<file path="src/rtl/jtag_pkg.sv">
// jtag_pkg: shared constants and types for the JTAG test-data-register block.
// Holds the instruction opcodes, the IR capture pattern, the default
// parameter values used by jtag_tdr and the decoded-instruction enum.
// Optional feature macro used by jtag_tdr: JTAG_USER_DR_EN.
package jtag_pkg;

  localparam int          IR_WIDTH_DEFAULT     = 4;
  localparam logic [31:0] IDCODE_VALUE_DEFAULT = 32'h1A2B_3C4D;

  localparam logic [3:0] IR_BYPASS = 4'b1111;
  localparam logic [3:0] IR_IDCODE = 4'b0001;
  localparam logic [3:0] IR_USER   = 4'b1000;

  // Low two IR bits loaded on Capture_IR; upper bits are zero.
  localparam logic [1:0] IR_CAPTURE = 2'b01;

  typedef enum logic [1:0] {
    INSTR_BYPASS,
    INSTR_IDCODE,
    INSTR_USER
  } instr_e;

endpackage

</file>
<file path="src/rtl/jtag_tdr_if.sv">
// jtag_tdr_if: TAP-controller-to-data-register bundle.
// master: TAP side, drives tdi and the state strobes, receives tdo/tdo_oe.
// slave:  data-register side (jtag_tdr).
// Signals: tdi, tap_reset, select, enable, capture/shift/update_ir,
//          capture/shift/update_dr, tdo, tdo_oe.
interface jtag_tdr_if;
  import jtag_pkg::*;

  logic tdi;
  logic tap_reset;
  logic select;
  logic enable;
  logic capture_ir;
  logic shift_ir;
  logic update_ir;
  logic capture_dr;
  logic shift_dr;
  logic update_dr;
  logic tdo;
  logic tdo_oe;

  modport master (
    output tdi, tap_reset, select, enable,
    output capture_ir, shift_ir, update_ir,
    output capture_dr, shift_dr, update_dr,
    input  tdo, tdo_oe
  );

  modport slave (
    input  tdi, tap_reset, select, enable,
    input  capture_ir, shift_ir, update_ir,
    input  capture_dr, shift_dr, update_dr,
    output tdo, tdo_oe
  );

endinterface

</file>
<file path="src/rtl/jtag_shift_reg.sv">
// jtag_shift_reg: capture/shift chain with an optional parallel shadow.
// Ports:
//   tck, reset_n      clock and async active-low reset
//   clear             synchronous clear (shift reg -> 0, shadow -> UPDATE_RESET)
//   capture_en        load capture_val
//   shift_en          shift right, tdi enters at the MSB
//   update_en         copy shift reg into shadow (when HAS_UPDATE)
//   capture_val       parallel capture value
//   serial_out        bit 0 of the shift register
//   update_out        shadow register
// Priority: clear > capture > shift > update. WIDTH must be at least 2.
module jtag_shift_reg #(
  parameter int               WIDTH        = 8,
  parameter bit               HAS_UPDATE   = 1'b1,
  parameter logic [WIDTH-1:0] UPDATE_RESET = '0
) (
  input  logic             tck,
  input  logic             reset_n,
  input  logic             clear,
  input  logic             capture_en,
  input  logic             shift_en,
  input  logic             update_en,
  input  logic             tdi,
  input  logic [WIDTH-1:0] capture_val,
  output logic             serial_out,
  output logic [WIDTH-1:0] update_out
);

  logic [WIDTH-1:0] sr_q, sr_d;
  logic [WIDTH-1:0] upd_q, upd_d;

  always_comb begin
    sr_d  = sr_q;
    upd_d = upd_q;
    if (clear) begin
      sr_d  = '0;
      upd_d = UPDATE_RESET;
    end else if (capture_en) begin
      sr_d = capture_val;
    end else if (shift_en) begin
      sr_d = {tdi, sr_q[WIDTH-1:1]};
    end else if (update_en && HAS_UPDATE) begin
      upd_d = sr_q;
    end
  end

  always_ff @(posedge tck or negedge reset_n) begin
    if (!reset_n) begin
      sr_q  <= '0;
      upd_q <= UPDATE_RESET;
    end else begin
      sr_q  <= sr_d;
      upd_q <= upd_d;
    end
  end

  assign serial_out = sr_q[0];
  assign update_out = upd_q;

endmodule

</file>
<file path="src/rtl/jtag_tdr.sv">
// jtag_tdr: JTAG instruction register, BYPASS/IDCODE/USER data registers
// and the negedge TDO output stage.
// Ports:
//   tck, reset_n   test clock and async active-low reset
//   tap            jtag_tdr_if.slave (tdi, TAP strobes, tdo, tdo_oe)
//   user_capture   parallel value loaded on USER capture
//   user_update    USER shadow register
//   user_strobe    one-tck pulse when user_update is loaded
//   ir_value       current IR shadow
// Macro JTAG_USER_DR_EN builds the USER register; without it opcode
// 4'b1000 decodes to BYPASS and the USER outputs are tied to zero.
module jtag_tdr
  import jtag_pkg::*;
#(
  parameter int          IR_WIDTH      = IR_WIDTH_DEFAULT,
  parameter int          USER_DR_WIDTH = 16,
  parameter logic [31:0] IDCODE_VALUE  = IDCODE_VALUE_DEFAULT
) (
  input  logic                     tck,
  input  logic                     reset_n,
  jtag_tdr_if.slave                tap,
  input  logic [USER_DR_WIDTH-1:0] user_capture,
  output logic [USER_DR_WIDTH-1:0] user_update,
  output logic                     user_strobe,
  output logic [IR_WIDTH-1:0]      ir_value
);

  instr_e instr;
  logic   ir_bit0, idcode_bit0, user_bit0;
  logic   cap_dr, sh_dr, up_dr;
  logic   bypass_q, bypass_d;
  logic   tdo_q, tdo_d, tdo_oe_q, tdo_oe_d;
  logic [31:0] idcode_upd_unused;

  // Resolve simultaneous DR strobes as capture > shift > update.
  assign cap_dr = tap.capture_dr;
  assign sh_dr  = tap.shift_dr & ~tap.capture_dr;
  assign up_dr  = tap.update_dr & ~tap.capture_dr & ~tap.shift_dr;

  jtag_shift_reg #(
    .WIDTH       (IR_WIDTH),
    .HAS_UPDATE  (1'b1),
    .UPDATE_RESET(IR_WIDTH'(IR_IDCODE))
  ) u_ir (
    .tck        (tck),
    .reset_n    (reset_n),
    .clear      (tap.tap_reset),
    .capture_en (tap.capture_ir),
    .shift_en   (tap.shift_ir),
    .update_en  (tap.update_ir),
    .tdi        (tap.tdi),
    .capture_val(IR_WIDTH'(IR_CAPTURE)),
    .serial_out (ir_bit0),
    .update_out (ir_value)
  );

  // Anything not IDCODE (or USER when built) selects BYPASS.
  always_comb begin
    instr = INSTR_BYPASS;
    if (ir_value == IR_WIDTH'(IR_IDCODE)) begin
      instr = INSTR_IDCODE;
    end
`ifdef JTAG_USER_DR_EN
    else if (ir_value == IR_WIDTH'(IR_USER)) begin
      instr = INSTR_USER;
    end
`endif
  end

  jtag_shift_reg #(
    .WIDTH     (32),
    .HAS_UPDATE(1'b0)
  ) u_idcode (
    .tck        (tck),
    .reset_n    (reset_n),
    .clear      (1'b0),
    .capture_en (cap_dr & (instr == INSTR_IDCODE)),
    .shift_en   (sh_dr & (instr == INSTR_IDCODE)),
    .update_en  (up_dr & (instr == INSTR_IDCODE)),
    .tdi        (tap.tdi),
    .capture_val(IDCODE_VALUE),
    .serial_out (idcode_bit0),
    .update_out (idcode_upd_unused)
  );

`ifdef JTAG_USER_DR_EN
  logic user_strobe_q, user_strobe_d;

  jtag_shift_reg #(
    .WIDTH     (USER_DR_WIDTH),
    .HAS_UPDATE(1'b1)
  ) u_user (
    .tck        (tck),
    .reset_n    (reset_n),
    .clear      (1'b0),
    .capture_en (cap_dr & (instr == INSTR_USER)),
    .shift_en   (sh_dr & (instr == INSTR_USER)),
    .update_en  (up_dr & (instr == INSTR_USER)),
    .tdi        (tap.tdi),
    .capture_val(user_capture),
    .serial_out (user_bit0),
    .update_out (user_update)
  );

  // Strobe rises on the same edge that loads user_update.
  always_comb begin
    user_strobe_d = up_dr & (instr == INSTR_USER);
  end

  always_ff @(posedge tck or negedge reset_n) begin
    if (!reset_n) begin
      user_strobe_q <= 1'b0;
    end else begin
      user_strobe_q <= user_strobe_d;
    end
  end

  assign user_strobe = user_strobe_q;
`else
  logic user_capture_unused;

  assign user_capture_unused = ^user_capture;
  assign user_bit0           = 1'b0;
  assign user_update         = '0;
  assign user_strobe         = 1'b0;
`endif

  always_comb begin
    bypass_d = bypass_q;
    if (instr == INSTR_BYPASS) begin
      if (cap_dr) begin
        bypass_d = 1'b0;
      end else if (sh_dr) begin
        bypass_d = tap.tdi;
      end
    end
  end

  always_ff @(posedge tck or negedge reset_n) begin
    if (!reset_n) begin
      bypass_q <= 1'b0;
    end else begin
      bypass_q <= bypass_d;
    end
  end

  always_comb begin
    tdo_oe_d = tap.enable;
    tdo_d    = bypass_q;
    if (tap.select) begin
      tdo_d = ir_bit0;
    end else begin
      case (instr)
        INSTR_IDCODE: tdo_d = idcode_bit0;
        INSTR_USER:   tdo_d = user_bit0;
        default:      tdo_d = bypass_q;
      endcase
    end
  end

  // TDO changes on the falling edge so the captured bit 0 is presented
  // before the first shifting rising edge.
  always_ff @(negedge tck or negedge reset_n) begin
    if (!reset_n) begin
      tdo_q    <= 1'b0;
      tdo_oe_q <= 1'b0;
    end else begin
      tdo_q    <= tdo_d;
      tdo_oe_q <= tdo_oe_d;
    end
  end

  assign tap.tdo    = tdo_q;
  assign tap.tdo_oe = tdo_oe_q;

endmodule
</file>
<file path="src/flat_wrapper.sv">
// flat-port wrapper written by rule: the top's interface ports become plain ports
module jtag_tdr_flat import jtag_pkg::*;
#(
  parameter int          IR_WIDTH      = IR_WIDTH_DEFAULT,
  parameter int          USER_DR_WIDTH = 16,
  parameter logic [31:0] IDCODE_VALUE  = IDCODE_VALUE_DEFAULT
)
  (tck, reset_n, user_capture, user_update, user_strobe, ir_value, tap_tdi, tap_tap_reset, tap_select, tap_enable, tap_capture_ir, tap_shift_ir, tap_update_ir, tap_capture_dr, tap_shift_dr, tap_update_dr, tap_tdo, tap_tdo_oe);
  jtag_tdr_if tap_i ();
  input  logic tck;
  input  logic reset_n;
  input  logic [USER_DR_WIDTH-1:0] user_capture;
  output logic [USER_DR_WIDTH-1:0] user_update;
  output logic user_strobe;
  output logic [IR_WIDTH-1:0] ir_value;
  input wire logic [$bits(tap_i.tdi)-1:0] tap_tdi;
  input wire logic [$bits(tap_i.tap_reset)-1:0] tap_tap_reset;
  input wire logic [$bits(tap_i.select)-1:0] tap_select;
  input wire logic [$bits(tap_i.enable)-1:0] tap_enable;
  input wire logic [$bits(tap_i.capture_ir)-1:0] tap_capture_ir;
  input wire logic [$bits(tap_i.shift_ir)-1:0] tap_shift_ir;
  input wire logic [$bits(tap_i.update_ir)-1:0] tap_update_ir;
  input wire logic [$bits(tap_i.capture_dr)-1:0] tap_capture_dr;
  input wire logic [$bits(tap_i.shift_dr)-1:0] tap_shift_dr;
  input wire logic [$bits(tap_i.update_dr)-1:0] tap_update_dr;
  output wire logic [$bits(tap_i.tdo)-1:0] tap_tdo;
  output wire logic [$bits(tap_i.tdo_oe)-1:0] tap_tdo_oe;
  assign tap_i.tdi = tap_tdi;
  assign tap_i.tap_reset = tap_tap_reset;
  assign tap_i.select = tap_select;
  assign tap_i.enable = tap_enable;
  assign tap_i.capture_ir = tap_capture_ir;
  assign tap_i.shift_ir = tap_shift_ir;
  assign tap_i.update_ir = tap_update_ir;
  assign tap_i.capture_dr = tap_capture_dr;
  assign tap_i.shift_dr = tap_shift_dr;
  assign tap_i.update_dr = tap_update_dr;
  assign tap_tdo = tap_i.tdo;
  assign tap_tdo_oe = tap_i.tdo_oe;
  jtag_tdr #(.IR_WIDTH(IR_WIDTH), .USER_DR_WIDTH(USER_DR_WIDTH), .IDCODE_VALUE(IDCODE_VALUE)) u_core (.tck(tck), .reset_n(reset_n), .tap(tap_i), .user_capture(user_capture), .user_update(user_update), .user_strobe(user_strobe), .ir_value(ir_value));
endmodule
</file>
<file path="config.mk">
export PLATFORM = asap7
export DESIGN_NAME = jtag_tdr_flat
export DESIGN_NICKNAME = d
export VERILOG_FILES = /design/src/rtl/jtag_pkg.sv /design/src/rtl/jtag_tdr_if.sv /design/src/rtl/jtag_shift_reg.sv /design/src/rtl/jtag_tdr.sv /design/src/flat_wrapper.sv
export SDC_FILE = /design/constraint.sdc
export NUM_CORES = 1
export LEC_CHECK = 0
export ABC_AREA = 1
export CELL_PAD_IN_SITES_DETAIL_PLACEMENT = 0
export CELL_PAD_IN_SITES_GLOBAL_PLACEMENT = 1
export CORE_ASPECT_RATIO = 0.75
export CORE_UTILIZATION = 45
export CORNER = BC
export CTS_CLUSTER_DIAMETER = 15
export DETAILED_ROUTE_END_ITERATION = 6
export DONT_BUFFER_PORTS = 1
export PLACE_DENSITY_LB_ADDON = 0.2
export SLEW_MARGIN = 20
export SYNTH_ARGS = -nofsm -noshare
export SYNTH_HDL_FRONTEND = slang
export SYNTH_SLANG_ARGS = --single-unit
</file>
<file path="constraint.sdc">
# times in ps, capacitances in fF
create_clock -name tck -period 270 [get_ports tck]
set_clock_uncertainty 15 [all_clocks]
set_input_delay 13.5 -clock tck [delete_from_list [all_inputs] [get_ports tck]]
set_output_delay 13.5 -clock tck [all_outputs]
set_load 1 [all_outputs]
</file>
-- Word level (Yosys, flattened, before mapping)
Index checks and enable logic that the tools add are counted.
- logic and storage cells: 36
- output and inout port bits: 23
- input port bits: 28
- register bits after elaboration: 43
- eq/ne operators: 5
- reduce and logical (&&, ||, !) cells: 7
- muxes and demuxes: 14
- bitwise gates (word level): 4
- operators with widths (cell ; number):
    $mux W32 ; 2
    $mux W4 ; 7
    $reduce_bool A2 Y1 ; 3
    $eq A4 B1 Y1 const B ; 1
    $mux W1 ; 4
    $ne A2 B2 Y1 const B ; 2
    $and A1 B1 Y1 ; 3
    $reduce_and A3 Y1 ; 1
    $reduce_bool A3 Y1 ; 1
    $eq A2 B2 Y1 const B ; 1
    $logic_not A2 Y1 ; 1
    $pmux W1 S2 ; 1
    $reduce_and A2 Y1 ; 1
    $eq A1 B1 Y1 const B ; 1
    $not A1 Y1 ; 1

-- Depth between registers and ports, before layout
Gate-level depths: netlist (run 1).
- word-level depth: 6
- mapped depth: 6
- gate-level depth less buffers: 5

-- Modules after synthesis
Synthesis (run 1) repeated with hierarchy kept, for this count alone.
- cells, all modules: 357
- area total of the unflattened synthesis: 46.991 sq um
- modules (own cells, without submodules) (module ; instances ; cells an instance ; sequential area each (sq um) ; area each (sq um)):
    jtag_shift_reg at u_core.u_idcode ; 1 ; 250 ; 12.131 ; 33.957
    jtag_shift_reg at u_core.u_ir ; 1 ; 60 ; 3.033 ; 8.296
    jtag_tdr ; 1 ; 47 ; 1.137 ; 4.738

==> impl_results.md, run 1 <==
* Worst-path clk slew at 28 ps
* Worst R2R Setup Slack at 9 ps
* Site Rows at 28
* RSZ-0062 raised after global routing: no
* Most frequent cells in the layout: INVx1, BUFx2, DFFASRHQNx1, TIEHIx1, NAND2x1
* Max-cap violations at 0
* Sum Neg Setup Slack at 0 ps
* Fin nets at 387
* M3 WL at 297 um
* Via count at 2,383
* Port Buffers at 0
* Worst-margin pin slew at 135 ps
* Post-route DRC at 0
* Worst IR Drop VDD at 0.00403 V
* Max clock buf depth at 2
* Top layer in use: M5
* Leak at 0.0197 uW
* Pre-antenna DRT Iters at 4
* Wire per inst at 1.56 um
* CTS Buf Count at 5
* Pins over their slew limit at 0
* CTS root buffer: BUFx2
* GR Overflow Total at 0
* Diode count at 0
* H-tree levels at 2
* Sinks on Clock Net at 43
* Internal Power at 318 uW
* Final setup viols at 0
* Avg Vias per Cell at 5.73
* Mapped Cells at 277
* Rel. slew slack at 57.9%
* Setup bufs post-CTS at 0
* Crit path max-delay cell type: DFFASRHQNx1
* Die footprint at 124 sq um
* Status: finished, final reports clean
* Area added between synthesis and finish at 15.9%
* Min-delay worst type: input port to register
* Core area at 79.2 sq um
* Most common cell after layout, fill and taps aside: INVx1
* Top cell type's share of synthesized area at 43.5%
* Final hold vios at 0
* Fin util at 54.9%
* Arr. time, crit path at 145 ps
* Crit. End Element: register
* Wire length on M4 at 54 um
* WS Path Type: register to register
* IO Count at 51
* # hold bufs at CTS at 37
* Initial drt markers at 26
* Post-cts resize count at 0
* Switching power at 188 uW
* DP Wirelength at 385 um
* Largest net degree at the start of global routing at 41
* Combinational share of power at 28.2%
* Vias in the first global route at 2,245
* Synth cell types at 22
* Largest area contributor in the netlist: DFFASRHQNx1
* Share of layout cells above drive strength 1 at 19.2%
* Die X at 12.5 um
* Die Ht at 9.91 um
* Overall routing resource usage at 6.57%
* Worst Path Max Fanout at 2
* CTS tree: built
* M2 WL at 280 um
* Synthesized cell area at 37.5 sq um
* Initial Util at 47.4%
* Max incr delay on CP at 55 ps
* Ordered list of cells on the worst path: NOR2x1, NAND2x2, NOR2x2, OAI21x1
* Hold slack at 6.28 ps
* Worst setup SP type: register
* Synth Register Bits at 43
* Sequential share of power at 46.0%
* Skew-Pair Late Insertion Delay at 40 ps
* Sequential element share of the synthesized area at 43.5%
* Global-route wire length before repair at 1060 um
* Antenna viol nets, final at 0
* Clock power frac at 25.8%
* Yosys warnings at 1
* Final wirelength at 648 um
* Syn Area/Cell at 0.135 sq um
* Routability congestion estimate at 0.521
* Power Density at 11,700 nW/um^2
* Worst path required time at 154 ps
* Sw frac at 37.1%
* Top post-synthesis cells by area: DFFASRHQNx1, OAI21x1, NAND2x1, NOR3x1, AOI21x1
[area by class of cell]
cell class / count / area [sq um]
repair buffers: 46 / 3.47
clock buffers: 8 / 0.685
tie cells: 60 / 2.62
multi-input cells: 152 / 16.4
inverters: 49 / 2.22
clock inverters: 2 / 0.0875
well taps: 56 / 1.63
fillers: 457 / 35.7
flip-flops and latches: 43 / 16.3
[flip-flops by register name, summed over array words and instances (netlist names)]
register	cells
u_core.tap.tdo_oe	1
u_core.u_ir.sr_q	4
u_core.bypass_q	1
u_core.u_idcode.sr_q	32
u_core.tap.tdo	1
u_core.u_ir.update_out	4
[routing by layer]
metal	vias to the layer above	GRT usage [%]
M1	933	-
M2	1325	16.7
M3	100	11.9
M4	25	2.10
M5	0	1.44
M6	0	0
M7	-	0
[worst paths after layout]
| path | from | to | cells after the start |
|---|---|---|---|
| worst max register to register | u_core.u_ir.update_out[0] | u_core.tap.tdo | 4 |
| min in group asynchronous | reset_n | u_core.u_ir.update_out[0] | 6 |
| worst max-delay path | u_core.u_ir.update_out[0] | u_core.tap.tdo | 4 |
| worst min register to register | u_core.u_idcode.sr_q[15] | u_core.u_idcode.sr_q[15] | 3 |
| max in group asynchronous | reset_n | u_core.tap.tdo_oe | 0 |
| worst min-delay path | tap_tap_reset | u_core.u_ir.sr_q[0] | 5 |
[critical path: cells and delay by family (launching register included)]
family	cells	cell delay, ps
AOI/OAI and AO/OA	1	9
and+or+nand+nor	3	41
DFF	1	55
[power by group through the flow]
stage	Combinational (uW)	Clock (uW)	Sequential, uW
finish	143	130	233
global route	151	139	234
CTS	142	134	233
detailed placement	126	3.18	239
global placement	125	3.18	238
floorplan	127	3.18	237
[cells by family (layout without fill, tap and decap cells)]
kind of cell	Yosys count	count (layout)	synth area share, %
AND/OR/NAND/NOR	90	90	24.7
buffers and inverters	80	105	12.6
AO/OA/AOI/OAI	62	62	19.0
flip-flops	43	43	43.5
other	2	60	0.233
[synthesized netlist by cell type]
cell	number
INVx1	47
DFFASRHQNx1	43
NAND2x1	41
OAI21x1	40
BUFx2	24
NOR2x1	20
AOI21x1	18
NOR3x1	15
AND2x2	5
AO21x1	4
BUFx3	4
NAND2x2	3
AND3x1	2
INVx2	2
NOR2x2	2
BUFx12f	1
BUFx4f	1
INVx4	1
OR2x2	1
OR4x1	1
TIEHIx1	1
TIELOx1	1
[metrics by stage]
step	power [uW]	setup slack [ps]	area, sq um	instances
floorplan	367	-24.0	40.2	335
global placement	367	6.85	40.0	369
detailed placement	368	5.74	40.0	369
CTS	509	8.42	43.4	415
global route	524	5.92	43.5	416
finish	506	8.82	43.5	416
Power figures use the tool's default switching activity.
==> run 2, diff against run 1 <==
--- a/config.mk
+++ b/config.mk
@@ -11,6 +11,7 @@
 export CORE_ASPECT_RATIO = 0.75
 export CORE_UTILIZATION = 45
 export CORNER = BC
+export CTS_BUF_LIST = BUFx8_ASAP7_75t_R BUFx16f_ASAP7_75t_R
 export CTS_CLUSTER_DIAMETER = 15
 export DETAILED_ROUTE_END_ITERATION = 6
 export DONT_BUFFER_PORTS = 1
==> run 2 against run 1 <==
The run now ends with negative hold slack unresolved. Critical path depth is the same. Register-to-register slack gained 3 ps. First-iteration DRC count shrank 7.7%. Critical endpoint unchanged.
==> impl_results.md, run 2 (synthesis gave the netlist of run 1 again) <==
* Hold slack at -1.15 ps (was 6.28 ps)
* Post-cts resize count at 0 (unchanged)
* Site Rows at 28 (unchanged)
* CTS Buf Count at 5 (unchanged)
* Leak at 0.0197 uW (about the same)
* Sw frac at 34.1% (was 37.1%)
* WS Path Type: register to register (unchanged)
* Skew-Pair Late Insertion Delay at 36 ps (was 40 ps)
* Max clock buf depth at 2 (unchanged)
* DP Wirelength at 385 um (unchanged)
* Combinational share of power at 24.8% (was 28.2%)
* Initial Util at 47.4% (unchanged)
* H-tree levels at 2 (unchanged)
* Overall routing resource usage at 6.31% (was 6.57%)
* Share of layout cells above drive strength 1 at 15.8% (was 19.2%)
* Die Ht at 9.91 um (unchanged)
* Global-route wire length before repair at 1020 um (was 1060 um)
* Switching power at 191 uW (was 188 uW)
* Worst Path Max Fanout at 2 (unchanged)
* CTS root buffer: BUFx8 (was BUFx2)
* IO Count at 51 (unchanged)
* Die X at 12.5 um (unchanged)
* Area added between synthesis and finish at 14.7% (was 15.9%)
* Fin util at 54.3% (was 54.9%)
* Sequential share of power at 42.0% (was 46.0%)
* Fin nets at 375 (was 387)
* Final setup viols at 0 (unchanged)
* RSZ-0062 raised after global routing: no (unchanged)
* Sum Neg Setup Slack at 0 ps (unchanged)
* Dpl ws at 5.74 ps (unchanged)
* Pre-antenna DRT Iters at 2 (was 4)
* Die footprint at 124 sq um (unchanged)
* Pins over their slew limit at 0 (unchanged)
* Routability congestion estimate at 0.521 (unchanged)
* Final WS setup at 11.6 ps (was 8.82 ps)
* Worst IR Drop VDD at 0.00443 V (was 0.00403 V)
* Antenna viol nets, final at 0 (unchanged)
* Worst-margin pin slew at 137 ps (was 135 ps)
* Sinks on Clock Net at 43 (unchanged)
* Worst-path clk slew at 12 ps (was 28 ps)
* Core area at 79.2 sq um (unchanged)
* Failing checks: negative hold slack
* Internal Power at 368 uW (was 318 uW)
* # hold bufs at CTS at 26 (was 37)
* Max-cap violations at 0 (unchanged)
* Wire per inst at 1.52 um (was 1.56 um)
* Max FFs per register at 32 (unchanged)
* Via count at 2,298 (was 2,383)
* Avg Vias per Cell at 5.69 (was 5.73)
* Crit. End Element: register (unchanged)
* Largest net degree at the start of global routing at 42 (was 41)
* Vias in the first global route at 2,182 (was 2,245)
* Top reg by flops: u_core.u_idcode.sr_q (unchanged)
* GR Overflow Total at 0 (unchanged)
* CTS tree: built (unchanged)
* Setup bufs post-CTS at 0 (unchanged)
* Diode count at 0 (unchanged)
* Initial drt markers at 24 (was 26)
* Most common cell after layout, fill and taps aside: INVx1 (unchanged)
* Most frequent cells in the layout: INVx1, DFFASRHQNx1, TIEHIx1 (was INVx1, BUFx2, DFFASRHQNx1, TIEHIx1, NAND2x1)
* Port Buffers at 0 (unchanged)
* Min-delay worst type: input port to async pin (was input port to register)
* Rel. slew slack at 57.1% (was 57.9%)
* Worst R2R Setup Slack at 12 ps (was 9 ps)
* Arr. time, crit path at 138 ps (was 145 ps)
* Final hold vios at 4 (was 0)
* Final wirelength at 616 um (was 648 um)
* Power Density at 13,000 nW/um^2 (was 11,700 nW/um^2)
* Worst path required time at 150 ps (was 154 ps)
* Clock power frac at 33.2% (was 25.8%)
* Status: complete, but fails checks (was finished, final reports clean)
* Post-route DRC at 0 (unchanged)
* Worst setup SP type: register (unchanged)
run 2: final timing paths:
kind	startpoint	to	depth (start not counted)
hold reg to reg	u_core.u_idcode.sr_q[15]	u_core.u_idcode.sr_q[15]	3
setup reg to reg	u_core.u_ir.update_out[0]	u_core.tap.tdo	4
max in group asynchronous	reset_n	u_core.tap.tdo_oe	0
setup / recovery	u_core.u_ir.update_out[0]	u_core.tap.tdo	4
hold / removal	reset_n	u_core.u_idcode.sr_q[31]	2
min in group tck	tap_shift_dr	u_core.u_idcode.sr_q[25]	4
run 2: final cells by class:
| class | count | area (sq um) |
|---|---|---|
| fill | 460 | 36.2 |
| multi-input combinational | 152 | 16.4 |
| sequential | 43 | 16.3 |
| tie | 60 | 2.62 |
| timing repair buffer | 34 | 2.60 |
| inverter | 49 | 2.22 |
| tap | 56 | 1.63 |
| clock buffer | 6 | 1.05 |
| clock inverter | 4 | 0.175 |
run 2: per-stage QoR:
| stage | total power, uW | instances | instance area (sq um) |
|---|---|---|---|
| after floorplan | 367 | 335 | 40.2 |
| after global placement | 367 | 369 | 40.0 |
| after detailed placement | 368 | 369 | 40.0 |
| after CTS | 563 | 404 | 43.0 |
| after global routing | 577 | 404 | 43.0 |
| final | 559 | 404 | 43.0 |
run 2: critical path, cell delays in order (launching register included):
cell         delay, ps
DFFASRHQNx1         52
NOR2x1              18
NAND2x2             15
NOR2x2               8
OAI21x1              9
run 2: layer usage:
metal	track usage (%)	wire, um
M6	0	0
M4	1.85	42
M2	16.1	276
M3	11.3	281
M5	1.78	15
M7	0	0
run 2: power groups by stage:
stage / combinational, uW / clock [uW] / sequential [uW]
floorplan: 127 / 3.18 / 237
detailed placement: 126 / 3.18 / 239
global placement: 125 / 3.18 / 238
finish: 139 / 186 / 235
CTS: 138 / 189 / 235
global route: 146 / 195 / 236
